## src/rtl/audiodac_pkg.sv

```systemverilog
`default_nettype none
// ============================================================================
// Module : audiodac_pkg
// Brief  : Shared constants for the audio DAC datapath (FIFO, modulator, bus).
// Rev    : 1.0  initial release
// ============================================================================
package audiodac_pkg;

    localparam int DEFAULT_BW         = 16;
    localparam int DEFAULT_DEPTH_LOG2 = 5;
    localparam logic [DEFAULT_BW-1:0] DATA_MID = {1'b1, {(DEFAULT_BW-1){1'b0}}};

endpackage : audiodac_pkg
`default_nettype wire

```

## src/rtl/audiodac_fifo_if.sv

```systemverilog
`default_nettype none
// ============================================================================
// Module : audiodac_fifo_if
// Brief  : Host/modulator side bundle of the audio sample FIFO.
// Rev    : 1.0  initial release
// ============================================================================
interface audiodac_fifo_if
    import audiodac_pkg::*;
#(
    parameter int BW         = DEFAULT_BW,
    parameter int DEPTH_LOG2 = DEFAULT_DEPTH_LOG2
);
    logic [BW-1:0]         wr_data_i;
    logic                  wr_en_i;
    logic                  rd_i;
    logic [BW-1:0]         data_o;
    logic                  full_o;
    logic                  empty_o;
    logic [DEPTH_LOG2:0]   level_o;
    logic [DEPTH_LOG2-1:0] thresh_i;
    logic                  irq_o;
    logic                  clr_i;
    logic                  overflow_o;
    logic                  underflow_o;

    modport master (
        output wr_data_i, wr_en_i, rd_i, thresh_i, clr_i,
        input  data_o, full_o, empty_o, level_o, irq_o, overflow_o, underflow_o
    );

    modport slave (
        input  wr_data_i, wr_en_i, rd_i, thresh_i, clr_i,
        output data_o, full_o, empty_o, level_o, irq_o, overflow_o, underflow_o
    );
endinterface : audiodac_fifo_if
`default_nettype wire

```

## src/rtl/audiodac_fifo_mem.sv

```systemverilog
`default_nettype none
// ============================================================================
// Module : audiodac_fifo_mem
// Brief  : Simple dual-port register array, one write port, registered read.
// Rev    : 1.0  initial release
// ============================================================================
module audiodac_fifo_mem #(
    parameter int BW = 16,
    parameter int AW = 5
) (
    input  wire logic          clk,
    input  wire logic          we,
    input  wire logic [AW-1:0] waddr,
    input  wire logic [BW-1:0] wdata,
    input  wire logic          re,
    input  wire logic [AW-1:0] raddr,
    output logic      [BW-1:0] rdata
);
    logic [BW-1:0] mem [2**AW];

    always_ff @(posedge clk) begin
        if (we) mem[waddr] <= wdata;
        if (re) rdata <= mem[raddr];
    end
endmodule : audiodac_fifo_mem
`default_nettype wire

```

## src/rtl/audiodac_fifo.sv

```systemverilog
`default_nettype none
// ============================================================================
// Module : audiodac_fifo
// Brief  : Sample FIFO feeding the delta-sigma modulator; holds last sample on
//          underrun, with level/irq status and sticky over/underflow flags.
// Rev    : 1.0  initial release
// ============================================================================
module audiodac_fifo
    import audiodac_pkg::*;
#(
    parameter int BW         = DEFAULT_BW,
    parameter int DEPTH_LOG2 = DEFAULT_DEPTH_LOG2
) (
    input  wire logic clk_i,
    input  wire logic rst_n_i,
    audiodac_fifo_if.slave bus
);
    localparam int                  DEPTH    = 1 << DEPTH_LOG2;
    localparam logic [DEPTH_LOG2:0] PTR_ONE  = 1;
    localparam logic [DEPTH_LOG2:0] LVL_FULL = DEPTH[DEPTH_LOG2:0];
    localparam logic [BW-1:0]       MID      = {1'b1, {(BW-1){1'b0}}};

    logic [DEPTH_LOG2:0] wr_ptr;
    logic [DEPTH_LOG2:0] rd_ptr;
    logic [DEPTH_LOG2:0] level;
    logic                full;
    logic                empty;
    logic                push;
    logic                pop;
    logic                overflow;
    logic                underflow;
    logic                mem_valid;
    logic [BW-1:0]       mem_q;

    assign level = wr_ptr - rd_ptr;
    assign full  = (level == LVL_FULL);
    assign empty = (level == '0);
    assign push  = bus.wr_en_i && !full;
    assign pop   = bus.rd_i && !empty;

    audiodac_fifo_mem #(
        .BW (BW),
        .AW (DEPTH_LOG2)
    ) u_mem (
        .clk   (clk_i),
        .we    (push),
        .waddr (wr_ptr[DEPTH_LOG2-1:0]),
        .wdata (bus.wr_data_i),
        .re    (pop),
        .raddr (rd_ptr[DEPTH_LOG2-1:0]),
        .rdata (mem_q)
    );

    // The array has no reset, so mem_valid masks its stale read register with
    // midscale until the first real pop after reset.
    always_ff @(posedge clk_i or negedge rst_n_i) begin
        if (!rst_n_i) begin
            wr_ptr    <= '0;
            rd_ptr    <= '0;
            mem_valid <= 1'b0;
            overflow  <= 1'b0;
            underflow <= 1'b0;
        end else begin
            if (push) wr_ptr <= wr_ptr + PTR_ONE;
            if (pop) begin
                rd_ptr    <= rd_ptr + PTR_ONE;
                mem_valid <= 1'b1;
            end
            overflow  <= (overflow  && !bus.clr_i) || (bus.wr_en_i && full);
            underflow <= (underflow && !bus.clr_i) || (bus.rd_i && empty);
        end
    end

    assign bus.data_o      = mem_valid ? mem_q : MID;
    assign bus.level_o     = level;
    assign bus.full_o      = full;
    assign bus.empty_o     = empty;
    assign bus.irq_o       = (level <= {1'b0, bus.thresh_i});
    assign bus.overflow_o  = overflow;
    assign bus.underflow_o = underflow;
endmodule : audiodac_fifo
`default_nettype wire

```

## src/flat_wrapper.sv

```systemverilog
// flat-port wrapper written by rule: the top's interface ports become plain ports
module audiodac_fifo_flat import audiodac_pkg::*;
#(
    parameter int BW         = DEFAULT_BW,
    parameter int DEPTH_LOG2 = DEFAULT_DEPTH_LOG2
)
  (clk_i, rst_n_i, bus_wr_data_i, bus_wr_en_i, bus_rd_i, bus_thresh_i, bus_clr_i, bus_data_o, bus_full_o, bus_empty_o, bus_level_o, bus_irq_o, bus_overflow_o, bus_underflow_o);
  audiodac_fifo_if #(.BW(BW), .DEPTH_LOG2(DEPTH_LOG2)) bus_i ();
  input  wire logic clk_i;
  input  wire logic rst_n_i;
  input wire logic [$bits(bus_i.wr_data_i)-1:0] bus_wr_data_i;
  input wire logic [$bits(bus_i.wr_en_i)-1:0] bus_wr_en_i;
  input wire logic [$bits(bus_i.rd_i)-1:0] bus_rd_i;
  input wire logic [$bits(bus_i.thresh_i)-1:0] bus_thresh_i;
  input wire logic [$bits(bus_i.clr_i)-1:0] bus_clr_i;
  output wire logic [$bits(bus_i.data_o)-1:0] bus_data_o;
  output wire logic [$bits(bus_i.full_o)-1:0] bus_full_o;
  output wire logic [$bits(bus_i.empty_o)-1:0] bus_empty_o;
  output wire logic [$bits(bus_i.level_o)-1:0] bus_level_o;
  output wire logic [$bits(bus_i.irq_o)-1:0] bus_irq_o;
  output wire logic [$bits(bus_i.overflow_o)-1:0] bus_overflow_o;
  output wire logic [$bits(bus_i.underflow_o)-1:0] bus_underflow_o;
  assign bus_i.wr_data_i = bus_wr_data_i;
  assign bus_i.wr_en_i = bus_wr_en_i;
  assign bus_i.rd_i = bus_rd_i;
  assign bus_i.thresh_i = bus_thresh_i;
  assign bus_i.clr_i = bus_clr_i;
  assign bus_data_o = bus_i.data_o;
  assign bus_full_o = bus_i.full_o;
  assign bus_empty_o = bus_i.empty_o;
  assign bus_level_o = bus_i.level_o;
  assign bus_irq_o = bus_i.irq_o;
  assign bus_overflow_o = bus_i.overflow_o;
  assign bus_underflow_o = bus_i.underflow_o;
  audiodac_fifo #(.BW(BW), .DEPTH_LOG2(DEPTH_LOG2)) u_core (.clk_i(clk_i), .rst_n_i(rst_n_i), .bus(bus_i));
endmodule
```

## config.mk

```make
export PLATFORM = ihp-sg13g2
export DESIGN_NAME = audiodac_fifo_flat
export DESIGN_NICKNAME = d
export VERILOG_FILES = /design/src/rtl/audiodac_pkg.sv /design/src/rtl/audiodac_fifo_if.sv /design/src/rtl/audiodac_fifo_mem.sv /design/src/rtl/audiodac_fifo.sv /design/src/flat_wrapper.sv
export SDC_FILE = /design/constraint.sdc
export NUM_CORES = 1
export LEC_CHECK = 0
export BUFFER_PORTS_ARGS = -buffer_cell sg13g2_buf_2
export CORE_UTILIZATION = 40
export CTS_BUF_LIST = sg13g2_buf_16
export DETAILED_ROUTE_END_ITERATION = 6
export MAX_ROUTING_LAYER = Metal4
export SKIP_LAST_GASP = 1
export SYNTH_ARGS = -nofsm -noshare
export SYNTH_HDL_FRONTEND = slang
export SYNTH_SLANG_ARGS = --single-unit
```

## constraint.sdc

```tcl
create_clock -name clk_i -period 1.77 [get_ports clk_i]
set_clock_uncertainty 0.1 [all_clocks]
set_input_delay 0.2655 -clock clk_i [delete_from_list [all_inputs] [get_ports clk_i]]
set_output_delay 0.2655 -clock clk_i [all_outputs]
set_load 0.1 [all_outputs]
```

==> metrics.md, run 1 <==
| Metric | Value |
|---|---|
| Status | `finished, violations left` |
| Failing checks | `max-fanout violations, negative setup slack` |
| Vias in the first global route | `~17000` |
| Rel. slew slack | `83.99%` |
| Required @ worst endpoint | `roughly 1.4 ns` |
| Crit end category | `primary output` |
| Most common cell after layout, fill and taps aside | `mux2_1` |
| Distinct cells, synth | `37` |
| Top_reg_cell synth | `dfrbpq_1` |
| VDD IR max | `15410 uV` |
| Net count, final | `2482` |
| FF+latch count, synth | `roughly 540` |
| Yosys top cell area share | `between 50% and 60%` |
| Depth of the CTS H-tree | `4` |
| # diodes | `0` |
| GRT Overall Usage | `10.71%` |
| Clock Latency Late Sink | `about 0.33 ns` |
| Non-Filler Instances | `2467` |
| Full die area | `145500 um^2` |
| Worst-margin pin slew | `0.4014 ns` |
| Mapped cell area | `48000 um^2` |
| Vias | `about 15000` |
| First-pass GRT wire length | `between 100000 and 150000 um` |
| Routed length on Metal3 | `around 41000 um` |
| WL Metal2 | `46150 um` |
| Area leader, netlist | `dfrbpq_1` |
| Synth Warn # | `1` |
| Share of cells above drive strength 1 | `around 16%` |
| RePlAce Congestion | `0.5876` |
| Via/cell ratio | `about 6` |
| DP Area | `~53000 um^2` |
| Row Count | `91` |
| Reg2reg path depth | `14` |
| Post-DP HPWL | `approximately 64000 um` |
| Worst setup margin | `-0.3602 ns` |
| Final setup violation count | `508` |
| Pwr dens | `922.3 nW/um^2` |
| First drt pass iteration count | `4` |
| # IOs | `53` |
| Starting Density | `40.32%` |
| CTS root buf | `buf_16` |
| Final Hold Viols | `0` |
| Final slew viol count | `0` |
| Number of buffers created by CTS | `85` |
| Max_cap viols | `0` |
| Die Span Y | `~380 um` |
| Layout area overhead | `24.30%` |
| Critical path peak fanout | `4` |
| Worst Path Class, Setup | `flip-flop to primary output` |
| DRT iter0 DRCs | `556` |
| Syn avg cell area | `29.41 um^2` |
| Metal4 WL | `1139 um` |
| Post-Layout Inst Area | `about 60000 um^2` |
| Critical path's largest stage delay | `0.21 ns` |
| Leakage power | `4256 nW` |
| DP Cell Count | `2306` |
| CTS tree | `done` |
| Grt total ovfl | `0` |
| Crit path arrival time | `1.76 ns` |
| Crit path cell chain | `nand2b_1 > and2_2 > buf_8 > nand4_1 > a22oi_1 > xor2_1 > buf_1 > nor2_1 > nor3_2 > buf_16` |
| Commonest cells after routing, fill and taps aside | `544 x mux2_1, 533 x dfrbpq_1, 528 x tiehi, 160 x mux4_1, 157 x buf_1` |
| Slowest cell on crit path | `dfrbpq_2` |
| Max Clk Rate | `approximately 470 MHz` |
| Startpoint Class | `flip-flop` |
| Tapcell count | `0` |
| Initial antenna violation count | `1` |
| Max Used Layer | `Metal4` |
| Worst Hold Margin | `0.06394 ns` |
| Synth top area cells | `dfrbpq_1 55%, mux2_1 21%, mux4_1 13%` |
| Drc violations | `0` |
| Fin crit share | `120.3%` |
| Max-fanout violation count | `1` |
| Core area | `119000 um^2` |
| Worst min path class | `input port to flip-flop` |
| PortBufs | `52` |
| Clock Sinks | `around 540` |
| Post-route minimum period | `2.130 ns` |
| Routed Antenna Nets | `0` |
| Die Wd | `381.4 um` |
| RSZ-0062 raised after global routing | `yes` |
| Min-Delay Path Depth | `2` |
| Largest net degree at the start of global routing | `17` |
| Total Wirelength | `87870 um` |
| Routed WL per cell | `35.62 um` |
| Register area share after synthesis | `55.42%` |
| Syn Inst Count | `1632` |
| Maximum clock path buffer count | `3` |
| CTS clk-pin slew, worst paths | `approximately 0.03 ns` |
==> metrics by stage <==
step	TNS (ns)	utilization (%)	setup WS [ns]	power, W
3_3_place_gp	-48.18	44.12	-0.2964	0.04199
4_1_cts	-85.83	48.98	-0.4043	0.05473
2_1_floorplan	-152.14	-	-0.5638	0.03801
3_5_place_dp	-45.61	44.12	-0.2625	0.04236
5_1_grt	-134.79	50.12	-0.4848	0.05696
6_report	-96.13	50.12	-0.3602	0.05503
==> synth_stat cells (all sizes together) (2+ instances only) <==
| master | count |
|---|---|
| buf | 205 |
| xnor2 | 14 |
| a221oi | 3 |
| nand2 | 9 |
| or2 | 2 |
| or3 | 6 |
| nor2b | 7 |
| nand4 | 11 |
| nor3 | 3 |
| nand3b | 15 |
| nor2 | 9 |
| and2 | 21 |
| nand2b | 14 |
| inv | 11 |
| a21oi | 6 |
| and3 | 15 |
| a22oi | 4 |
| o21ai | 8 |
| and4 | 2 |
| mux2 | 545 |
| a21o | 4 |
| dfrbpq | 543 |
| mux4 | 160 |
| nand3 | 8 |
| xor2 | 5 |
==> cell type report <==
cell class              count  area [um^2]
fillers                  6059        59380
flip-flops and latches    543        26620
multi-input cells         872        17850
repair buffers            415         6842
clock buffers              97         4400
tie cells                 528         3832
inverters                  11        112.5
clock inverters             1        5.443
==> cell families after synthesis <==
group                     synth area share, %
muxes                                   33.30
and+or+nand+nor                         2.612
DFF                                     55.42
other                                 0.01512
buffers and inverters                   7.522
AOI/OAI and AO/OA                      0.5553
xor gates and xnor gates               0.5746
==> worst max-delay path, delay by kind of cell (launching register included) <==
kind                   cells  cell delay [ns]
AO/OA/AOI/OAI              1             0.15
flip-flops                 1             0.21
buffers and inverters      3             0.33
AND/OR/NAND/NOR            5             0.52
XOR/XNOR                   1             0.21
==> state kept, by name (all words and copies together) (netlist names) <==
| signal | flops |
|---|---|
| u_core.bus.overflow_o | 1 |
| u_core.bus.underflow_o | 1 |
| u_core.mem_valid | 1 |
| u_core.rd_ptr | 6 |
| u_core.u_mem.mem | 512 |
| u_core.u_mem.rdata | 16 |
| u_core.wr_ptr | 6 |
==> path summary, 6_finish.rpt <==
path | endpoint | slack, ns | start
max | bus_irq_o | -0.36 | u_core.wr_ptr[1]
min | u_core.u_mem.mem[8][9] | 0.06 | bus_wr_data_i[9]
max reg2reg | u_core.u_mem.mem[15][13] | -0.26 | u_core.rd_ptr[1]
min reg2reg | u_core.wr_ptr[5] | 0.19 | u_core.wr_ptr[5]
max in group asynchronous | u_core.rd_ptr[1] | 0.86 | rst_n_i
min in group asynchronous | u_core.bus.underflow_o | 0.43 | rst_n_i
==> power by group <==
part           total (W)  internal [W]  switching (W)
Clock             0.0118       0.00795        0.00380
Combinational     0.0172        0.0104        0.00686
Sequential        0.0260        0.0241        0.00193
==> metal layers <==
metal   track usage [%]  vias up
Metal1                -     7738
Metal2            17.86     6879
Metal3            13.39      174
Metal4           0.2334        0
Metal5                -        -
==> repair_timing <==
action | 4_1_cts | 5_1_grt
hold buffers | 2 | 0
endpoints found under the hold margin | 4 | 0
gates resized for setup | 136 | 127
endpoints found under the setup margin | 514 | 545
setup buffers | 40 | 35
pin swaps | 20 | 24
No activity file was read; power rests on OpenSTA's default activity.
==> run 2, diff against run 1 <==
Settings changed: SKIP_CTS_REPAIR_TIMING set to 1.
==> run 2 against run 1 <==
The flow still finishes with violations (max-fanout violations, negative setup slack). Sequential share of layout area up 0.44 points. Combinational power hardly changed. Clock-buffer cell count unchanged. Die area unchanged. Largest power group unchanged. Utilization shrank 0.49 points. Clock power about the same. Worst hold slack worse by 0.0021 ns. Fmax down 0.79%. Critical path depth fell by 1.
==> metrics.md, run 2 (synthesis gave the netlist of run 1 again) <==
| Metric | Value |
|---|---|
| Grt total ovfl | `0 (unchanged)` |
| R2R Setup Slk | `-0.33 ns (was -0.26 ns)` |
| Slowest cell on crit path | `dfrbpq_2 (unchanged)` |
| Full die area | `145500 um^2 (unchanged)` |
| DRT iter0 DRCs | `648 (was 556)` |
| Final setup violation count | `522 (was 508)` |
| Layout area overhead | `23.08% (was 24.30%)` |
| Crit path arrival time | `1.78 ns (was 1.76 ns)` |
| Worst min path class | `input port to async pin (was input port to flip-flop)` |
| Failing checks | `max-fanout violations, negative setup slack (unchanged)` |
| Sw power | `0.01249 W (was 0.01258 W)` |
| Startpoint Class | `flip-flop (unchanged)` |
| PortBufs | `52 (unchanged)` |
| Worst Path Class, Setup | `flip-flop to primary output (unchanged)` |
| VDD IR max | `18480 uV (was 15410 uV)` |
| Status | `finished, violations left (unchanged)` |
| Most flop-heavy register | `u_core.u_mem.mem (unchanged)` |
| Non-Filler Instances | `2452 (was 2467)` |
| CTS tree | `done (unchanged)` |
| Reg power frac | `47.5% (was 47.3%)` |
| Clk pwr share | `21.5% (was 21.4%)` |
| Logic pwr share | `31.0% (was 31.3%)` |
| Fin crit share | `121.3% (was 120.3%)` |
| Routed WL per cell | `35.52 um (was 35.62 um)` |
| Int Pwr | `0.04226 W (was 0.04244 W)` |
| RR Startpoint | `u_core.wr_ptr[0] (was u_core.rd_ptr[1])` |
| Share of cells above drive strength 1 | `15.50% (was 16.38%)` |
| Max reg flops | `512 (unchanged)` |
| Critical path's largest stage delay | `0.22 ns (was 0.21 ns)` |
| Final Hold Viols | `0 (unchanged)` |
| Most common cell after layout, fill and taps aside | `mux2_1 (unchanged)` |
| RePlAce Congestion | `0.5876 (unchanged)` |
| Vias in the first global route | `16337 (was 16578)` |
| Maximum clock path buffer count | `3 (unchanged)` |
| Post-Layout Inst Area | `59080 um^2 (was 59660 um^2)` |
| Critical path peak fanout | `4 (unchanged)` |
| Largest net degree at the start of global routing | `17 (unchanged)` |
| Crit end category | `primary output (unchanged)` |
| Clock Sinks | `543 (unchanged)` |
| DP Area | `52520 um^2 (unchanged)` |
| Leakage power | `4277 nW (was 4256 nW)` |
| # IOs | `53 (unchanged)` |
| Routed Antenna Nets | `0 (unchanged)` |
| Core area | `119000 um^2 (unchanged)` |
| Required @ worst endpoint | `1.40 ns (about the same)` |
| Tapcell count | `0 (unchanged)` |
| Starting Density | `40.32% (unchanged)` |
| Max_cap viols | `0 (unchanged)` |
| # diodes | `0 (unchanged)` |
| RSZ-0062 raised after global routing | `yes (unchanged)` |
| Post-route minimum period | `2.147 ns (was 2.130 ns)` |
| Via/cell ratio | `5.999 (was 5.996)` |
| Max Clk Rate | `465.8 MHz (was 469.4 MHz)` |
| First drt pass iteration count | `4 (unchanged)` |
| Drc violations | `0 (unchanged)` |
| GRT Overall Usage | `10.58% (was 10.71%)` |
| Net count, final | `2467 (was 2482)` |
| CTS clk-pin slew, worst paths | `0.03 ns (about the same)` |
| Pwr dens | `926.8 nW/um^2 (was 922.3 nW/um^2)` |
| Final core utilization | `49.63% (was 50.12%)` |
| First-pass GRT wire length | `128500 um (was 130200 um)` |
| Depth of the CTS H-tree | `4 (unchanged)` |
| Clock Latency Late Sink | `0.33 ns (about the same)` |
| DP Cell Count | `2306 (unchanged)` |
| Initial antenna violation count | `1 (unchanged)` |
| Worst Setup SP | `u_core.wr_ptr[1] (unchanged)` |
| Number of buffers created by CTS | `85 (unchanged)` |
| Row Count | `91 (unchanged)` |
| Max-fanout violation count | `1 (unchanged)` |
| Rel. slew slack | `83.95% (was 83.99%)` |
| Die Wd | `381.4 um (unchanged)` |
| Vias | `14709 (was 14791)` |
| Biggest regs | `u_core.u_mem.mem x512, u_core.u_mem.rdata x16 (unchanged)` |
| Final slew viol count | `0 (unchanged)` |
| Commonest cells after routing, fill and taps aside | `544 x mux2_1, 534 x dfrbpq_1, 528 x tiehi, 165 x buf_1, 160 x mux4_1 (was 544 x mux2_1, 533 x dfrbpq_1, 528 x tiehi, 160 x mux4_1, 157 x buf_1)` |
| Switch share | `22.80% (was 22.87%)` |
| Crit path cell chain | `nand2b_1 > and2_2 > buf_8 > nand4_1 > a22oi_1 > xor2_1 > a221oi_1 > nor3_2 > buf_16 (was nand2b_1 > and2_2 > buf_8 > nand4_1 > a22oi_1 > xor2_1 > buf_1 > nor2_1 > nor3_2 > buf_16)` |
| Worst setup margin | `-0.3771 ns (was -0.3602 ns)` |
| Total Wirelength | `87100 um (was 87870 um)` |
| Design Power | `0.05475 W (was 0.05503 W)` |
| Post-DP HPWL | `63950 um (unchanged)` |
| Worst-margin pin slew | `0.4026 ns (was 0.4014 ns)` |
| CTS root buf | `buf_16 (unchanged)` |
| Die Span Y | `381.4 um (unchanged)` |
[run 2: changes by cell type in the layout (fill, tap and decap cells not counted), sizes merged]
| cell | before | now |
|---|---|---|
| buf | 510 | 496 |
| dlygate4sd3 | 2 | 1 |
[run 2: layer usage]
layer	vias up	GRT usage, %	wire length, um
Metal5	-	-	0
Metal4	0	0.1066	1199
Metal1	7697	-	-
Metal2	6833	17.61	45290
Metal3	179	13.35	40610
[run 2: power groups by stage]
stage,Clock [W],Combinational [W],Sequential [W]
5_1_grt,0.0123,0.0179,0.0264
3_5_place_dp,0,0.0162,0.0262
2_1_floorplan,0,0.0127,0.0253
4_1_cts,0.0119,0.0163,0.0260
3_3_place_gp,0,0.0160,0.0260
6_report,0.0117,0.0170,0.0260
[run 2: worst max-delay path: cells and delay by family (launching register included)]
kind,cells,cell delay [ns]
and+or+nand+nor,4,0.49
AOI/OAI and AO/OA,2,0.30
DFF,1,0.22
xor gates and xnor gates,1,0.22
buffers and inverters,2,0.21
[run 2: worst paths after layout]
path,end,cells after the start
max in group asynchronous,u_core.wr_ptr[2],2
min,u_core.bus.underflow_o,1
max reg2reg,u_core.u_mem.mem[18][11],15
min in group clk_i,u_core.u_mem.mem[8][9],2
max,bus_irq_o,9
min reg2reg,u_core.wr_ptr[5],1
[run 2: per-stage QoR]
stage               setup TNS, ns  setup WS (ns)  hold WS, ns
floorplan                 -152.14        -0.5638       0.1855
global placement           -48.18        -0.2964       0.2016
detailed placement         -45.61        -0.2625       0.2043
CTS                        -54.36        -0.4681     -0.04037
global route              -150.33        -0.5293     0.006154
finish                    -105.57        -0.3771      0.06183
[run 2: cell type report]
class,count,area [um^2]
timing repair buffer,400,6271
sequential,543,26620
clock inverter,1,5.443
multi-input combinational,872,17850
inverter,11,108.9
clock buffer,97,4400
fill,6096,59960
tie,528,3832
==> run 3, diff against run 2 <==
==> constraint.sdc (replaced) <==
create_clock -name clk_i -period 1.77 [get_ports clk_i]
set_clock_uncertainty 0.1 [all_clocks]
set_input_delay 0.531 -clock clk_i [delete_from_list [all_inputs] [get_ports clk_i]]
set_output_delay 0.531 -clock clk_i [all_outputs]
set_load 0.1 [all_outputs]
==> run 3 against run 2 <==
The flow still finishes with violations (max-fanout violations, negative setup slack). Routed wire length fell by 1.4%. Non-clock buffer count is 24 lower. Clock power is essentially flat. Utilization is 1.2 points lower. Die area stayed put.
==> metrics.md, run 3 (synthesis gave the netlist of run 1 again) <==
| Metric | Value |
|---|---|
| Status | `finished, violations left (unchanged)` |
| Failing checks | `max-fanout violations, negative setup slack (unchanged)` |
| Startpoint Class | `flip-flop (unchanged)` |
| Post-DP HPWL | `64130 um (was 63950 um)` |
| WL Metal2 | `44580 um (was 45290 um)` |
| Max-fanout violation count | `1 (unchanged)` |
| Max reg flops | `512 (unchanged)` |
| Worst min path class | `flip-flop to flip-flop (was input port to async pin)` |
| Commonest cells after routing, fill and taps aside | `545 x mux2_1, 540 x dfrbpq_1, 528 x tiehi, 181 x buf_1, 160 x mux4_1 (was 544 x mux2_1, 534 x dfrbpq_1, 528 x tiehi, 165 x buf_1, 160 x mux4_1)` |
| Reg2reg path depth | `12 (was 15)` |
| Row Count | `91 (unchanged)` |
| Die Wd | `381.4 um (unchanged)` |
| Routed WL per cell | `35.37 um (was 35.52 um)` |
| Tapcell count | `0 (unchanged)` |
| CTS clk-pin slew, worst paths | `0.03 ns (about the same)` |
| Grt total ovfl | `0 (unchanged)` |
| DP Cell Count | `2321 (was 2306)` |
| DRT iter0 DRCs | `541 (was 648)` |
| Multi-input logic area | `17840 um^2 (was 17850 um^2)` |
| Fin crit share | `128.9% (was 121.3%)` |
| Number of buffers created by CTS | `85 (unchanged)` |
| Via/cell ratio | `6.007 (was 5.999)` |
| Crit end category | `primary output (unchanged)` |
| # IOs | `53 (unchanged)` |
| Max Clk Rate | `438.4 MHz (was 465.8 MHz)` |
| CTS tree | `done (unchanged)` |
| Rel. slew slack | `82.80% (was 83.95%)` |
| FF/Latch Area | `26610 um^2 (was 26620 um^2)` |
| Full die area | `145500 um^2 (unchanged)` |
| Final core utilization | `48.39% (was 49.63%)` |
| Int Pwr | `0.04190 W (was 0.04226 W)` |
| Final setup violation count | `541 (was 522)` |
| Clock Latency Late Sink | `0.34 ns (was 0.33 ns)` |
| Pwr dens | `941.9 nW/um^2 (was 926.8 nW/um^2)` |
| Final Hold Viols | `0 (unchanged)` |
| Starting Density | `40.32% (unchanged)` |
| RePlAce Congestion | `0.5710 (was 0.5876)` |
| Pre-CTS WS | `-0.3511 ns (was -0.2625 ns)` |
| Clock Sinks | `543 (unchanged)` |
| Vias | `14584 (was 14709)` |
| Required @ worst endpoint | `1.14 ns (was 1.40 ns)` |
| Maximum clock path buffer count | `3 (unchanged)` |
| Layout area overhead | `20.02% (was 23.08%)` |
| Logic pwr share | `30.5% (was 31.0%)` |
| Most common cell after layout, fill and taps aside | `mux2_1 (unchanged)` |
| Post-route minimum period | `2.281 ns (was 2.147 ns)` |
| Max_cap viols | `0 (unchanged)` |
| Core area | `119000 um^2 (unchanged)` |
| Reg power frac | `47.8% (was 47.5%)` |
| Non-Filler Instances | `2428 (was 2452)` |
| Total Wirelength | `85880 um (was 87100 um)` |
| First drt pass iteration count | `4 (unchanged)` |
| Vias in the first global route | `16309 (was 16337)` |
| Routed Antenna Nets | `0 (unchanged)` |
| Most flop-heavy register | `u_core.u_mem.mem (unchanged)` |
| CTS root buf | `buf_16 (unchanged)` |
| Die Span Y | `381.4 um (unchanged)` |
| GRT Overall Usage | `10.60% (was 10.58%)` |
| Routed length on Metal3 | `40480 um (was 40610 um)` |
| Switch share | `22.76% (was 22.80%)` |
| Fillcell total | `6281 (was 6096)` |
| Min-Delay Path Depth | `1` |
| First-pass GRT wire length | `128000 um (was 128500 um)` |
| VDD IR max | `28110 uV (was 18480 uV)` |
| RSZ-0062 raised after global routing | `yes (unchanged)` |
| Share of cells above drive strength 1 | `13.30% (was 15.50%)` |
| Net count, final | `2443 (was 2467)` |
| Critical path peak fanout | `6 (was 4)` |
| Depth of the CTS H-tree | `4 (unchanged)` |
| # diodes | `0 (unchanged)` |
| Clk pwr share | `21.7% (was 21.5%)` |
| Final slew viol count | `0 (unchanged)` |
| Sw power | `0.01235 W (was 0.01249 W)` |
| PortBufs | `52 (unchanged)` |
| Worst setup margin | `-0.5108 ns (was -0.3771 ns)` |
| Initial antenna violation count | `0 (was 1)` |
| Largest net degree at the start of global routing | `17 (unchanged)` |
| Crit path arrival time | `1.65 ns (was 1.78 ns)` |
| Drc violations | `0 (unchanged)` |
| Biggest regs | `u_core.u_mem.mem x512, u_core.u_mem.rdata x16 (unchanged)` |
| Worst Hold Margin | `0.2055 ns (was 0.06183 ns)` |
| Total negative slack | `-83.36 ns (was -105.57 ns)` |
| Worst-margin pin slew | `0.4314 ns (was 0.4026 ns)` |
| Metal4 WL | `826 um (was 1199 um)` |
| Leakage power | `4312 nW (was 4277 nW)` |
| Worst Path Class, Setup | `flip-flop to primary output (unchanged)` |
-- run 3: changes by cell type in the layout (fill, tap and decap cells not counted), moves of 3 or more --
cell,previous run,this run
buf_16,138,116
or3_2,4,1
or3_1,2,5
dfrbpq_2,9,3
and3_2,12,5
buf_1,165,181
and3_1,3,10
buf_4,15,32
buf_8,94,60
dfrbpq_1,534,540
-- run 3: worst paths after layout --
kind                                  startpoint                 endpoint  slack, ns
worst min register to register  u_core.wr_ptr[5]         u_core.wr_ptr[5]       0.21
worst min-delay path            u_core.wr_ptr[5]         u_core.wr_ptr[5]       0.21
worst max register to register  u_core.rd_ptr[0]  u_core.u_mem.mem[14][4]      -0.25
max in group asynchronous                rst_n_i         u_core.wr_ptr[4]       0.90
min in group asynchronous                rst_n_i    u_core.bus.overflow_o       0.37
worst max-delay path            u_core.wr_ptr[2]                bus_irq_o      -0.51
-- run 3: area by class of cell --
class                   count  area share [%]
repair buffers            376           8.362
inverters                  11          0.1890
clock buffers              97           7.638
flip-flops and latches    543           46.19
tie cells                 528           6.652
clock inverters             1        0.009449
multi-input cells         872           30.96
-- run 3: power groups by stage --
stage	logic [W]	clock network [W]	registers, W
6_report	0.0165	0.0118	0.0260
3_5_place_dp	0.0163	0	0.0261
4_1_cts	0.0165	0.0119	0.0260
2_1_floorplan	0.0127	0	0.0253
3_3_place_gp	0.0162	0	0.0259
5_1_grt	0.0175	0.0123	0.0263
-- run 3: routing by layer --
metal | up-vias | track usage [%] | part of all wire (%)
Metal2 | 6813 | 17.71 | 52
Metal5 | - | - | 0
Metal1 | 7650 | - | -
Metal3 | 121 | 13.37 | 47
Metal4 | 0 | 0.04610 | 0.96
-- run 3: worst max-delay path, cell delays in order, from the launching register on --
cell      delay (ns)
dfrbpq_1        0.23
nor2b_1         0.25
a21oi_1         0.12
a22oi_1         0.11
xor2_1          0.17
buf_2           0.11
nor2_2          0.03
nor3_2          0.16
buf_16          0.13
-- run 3: stage by stage --
| stage | instance area (um^2) | power [W] |
|---|---|---|
| floorplan | 51980 | 0.03802 |
| global route | 57610 | 0.05619 |
| CTS | 57330 | 0.05431 |
| finish | 57610 | 0.05426 |
| global placement | 52930 | 0.04206 |
| detailed placement | 52930 | 0.04244 |
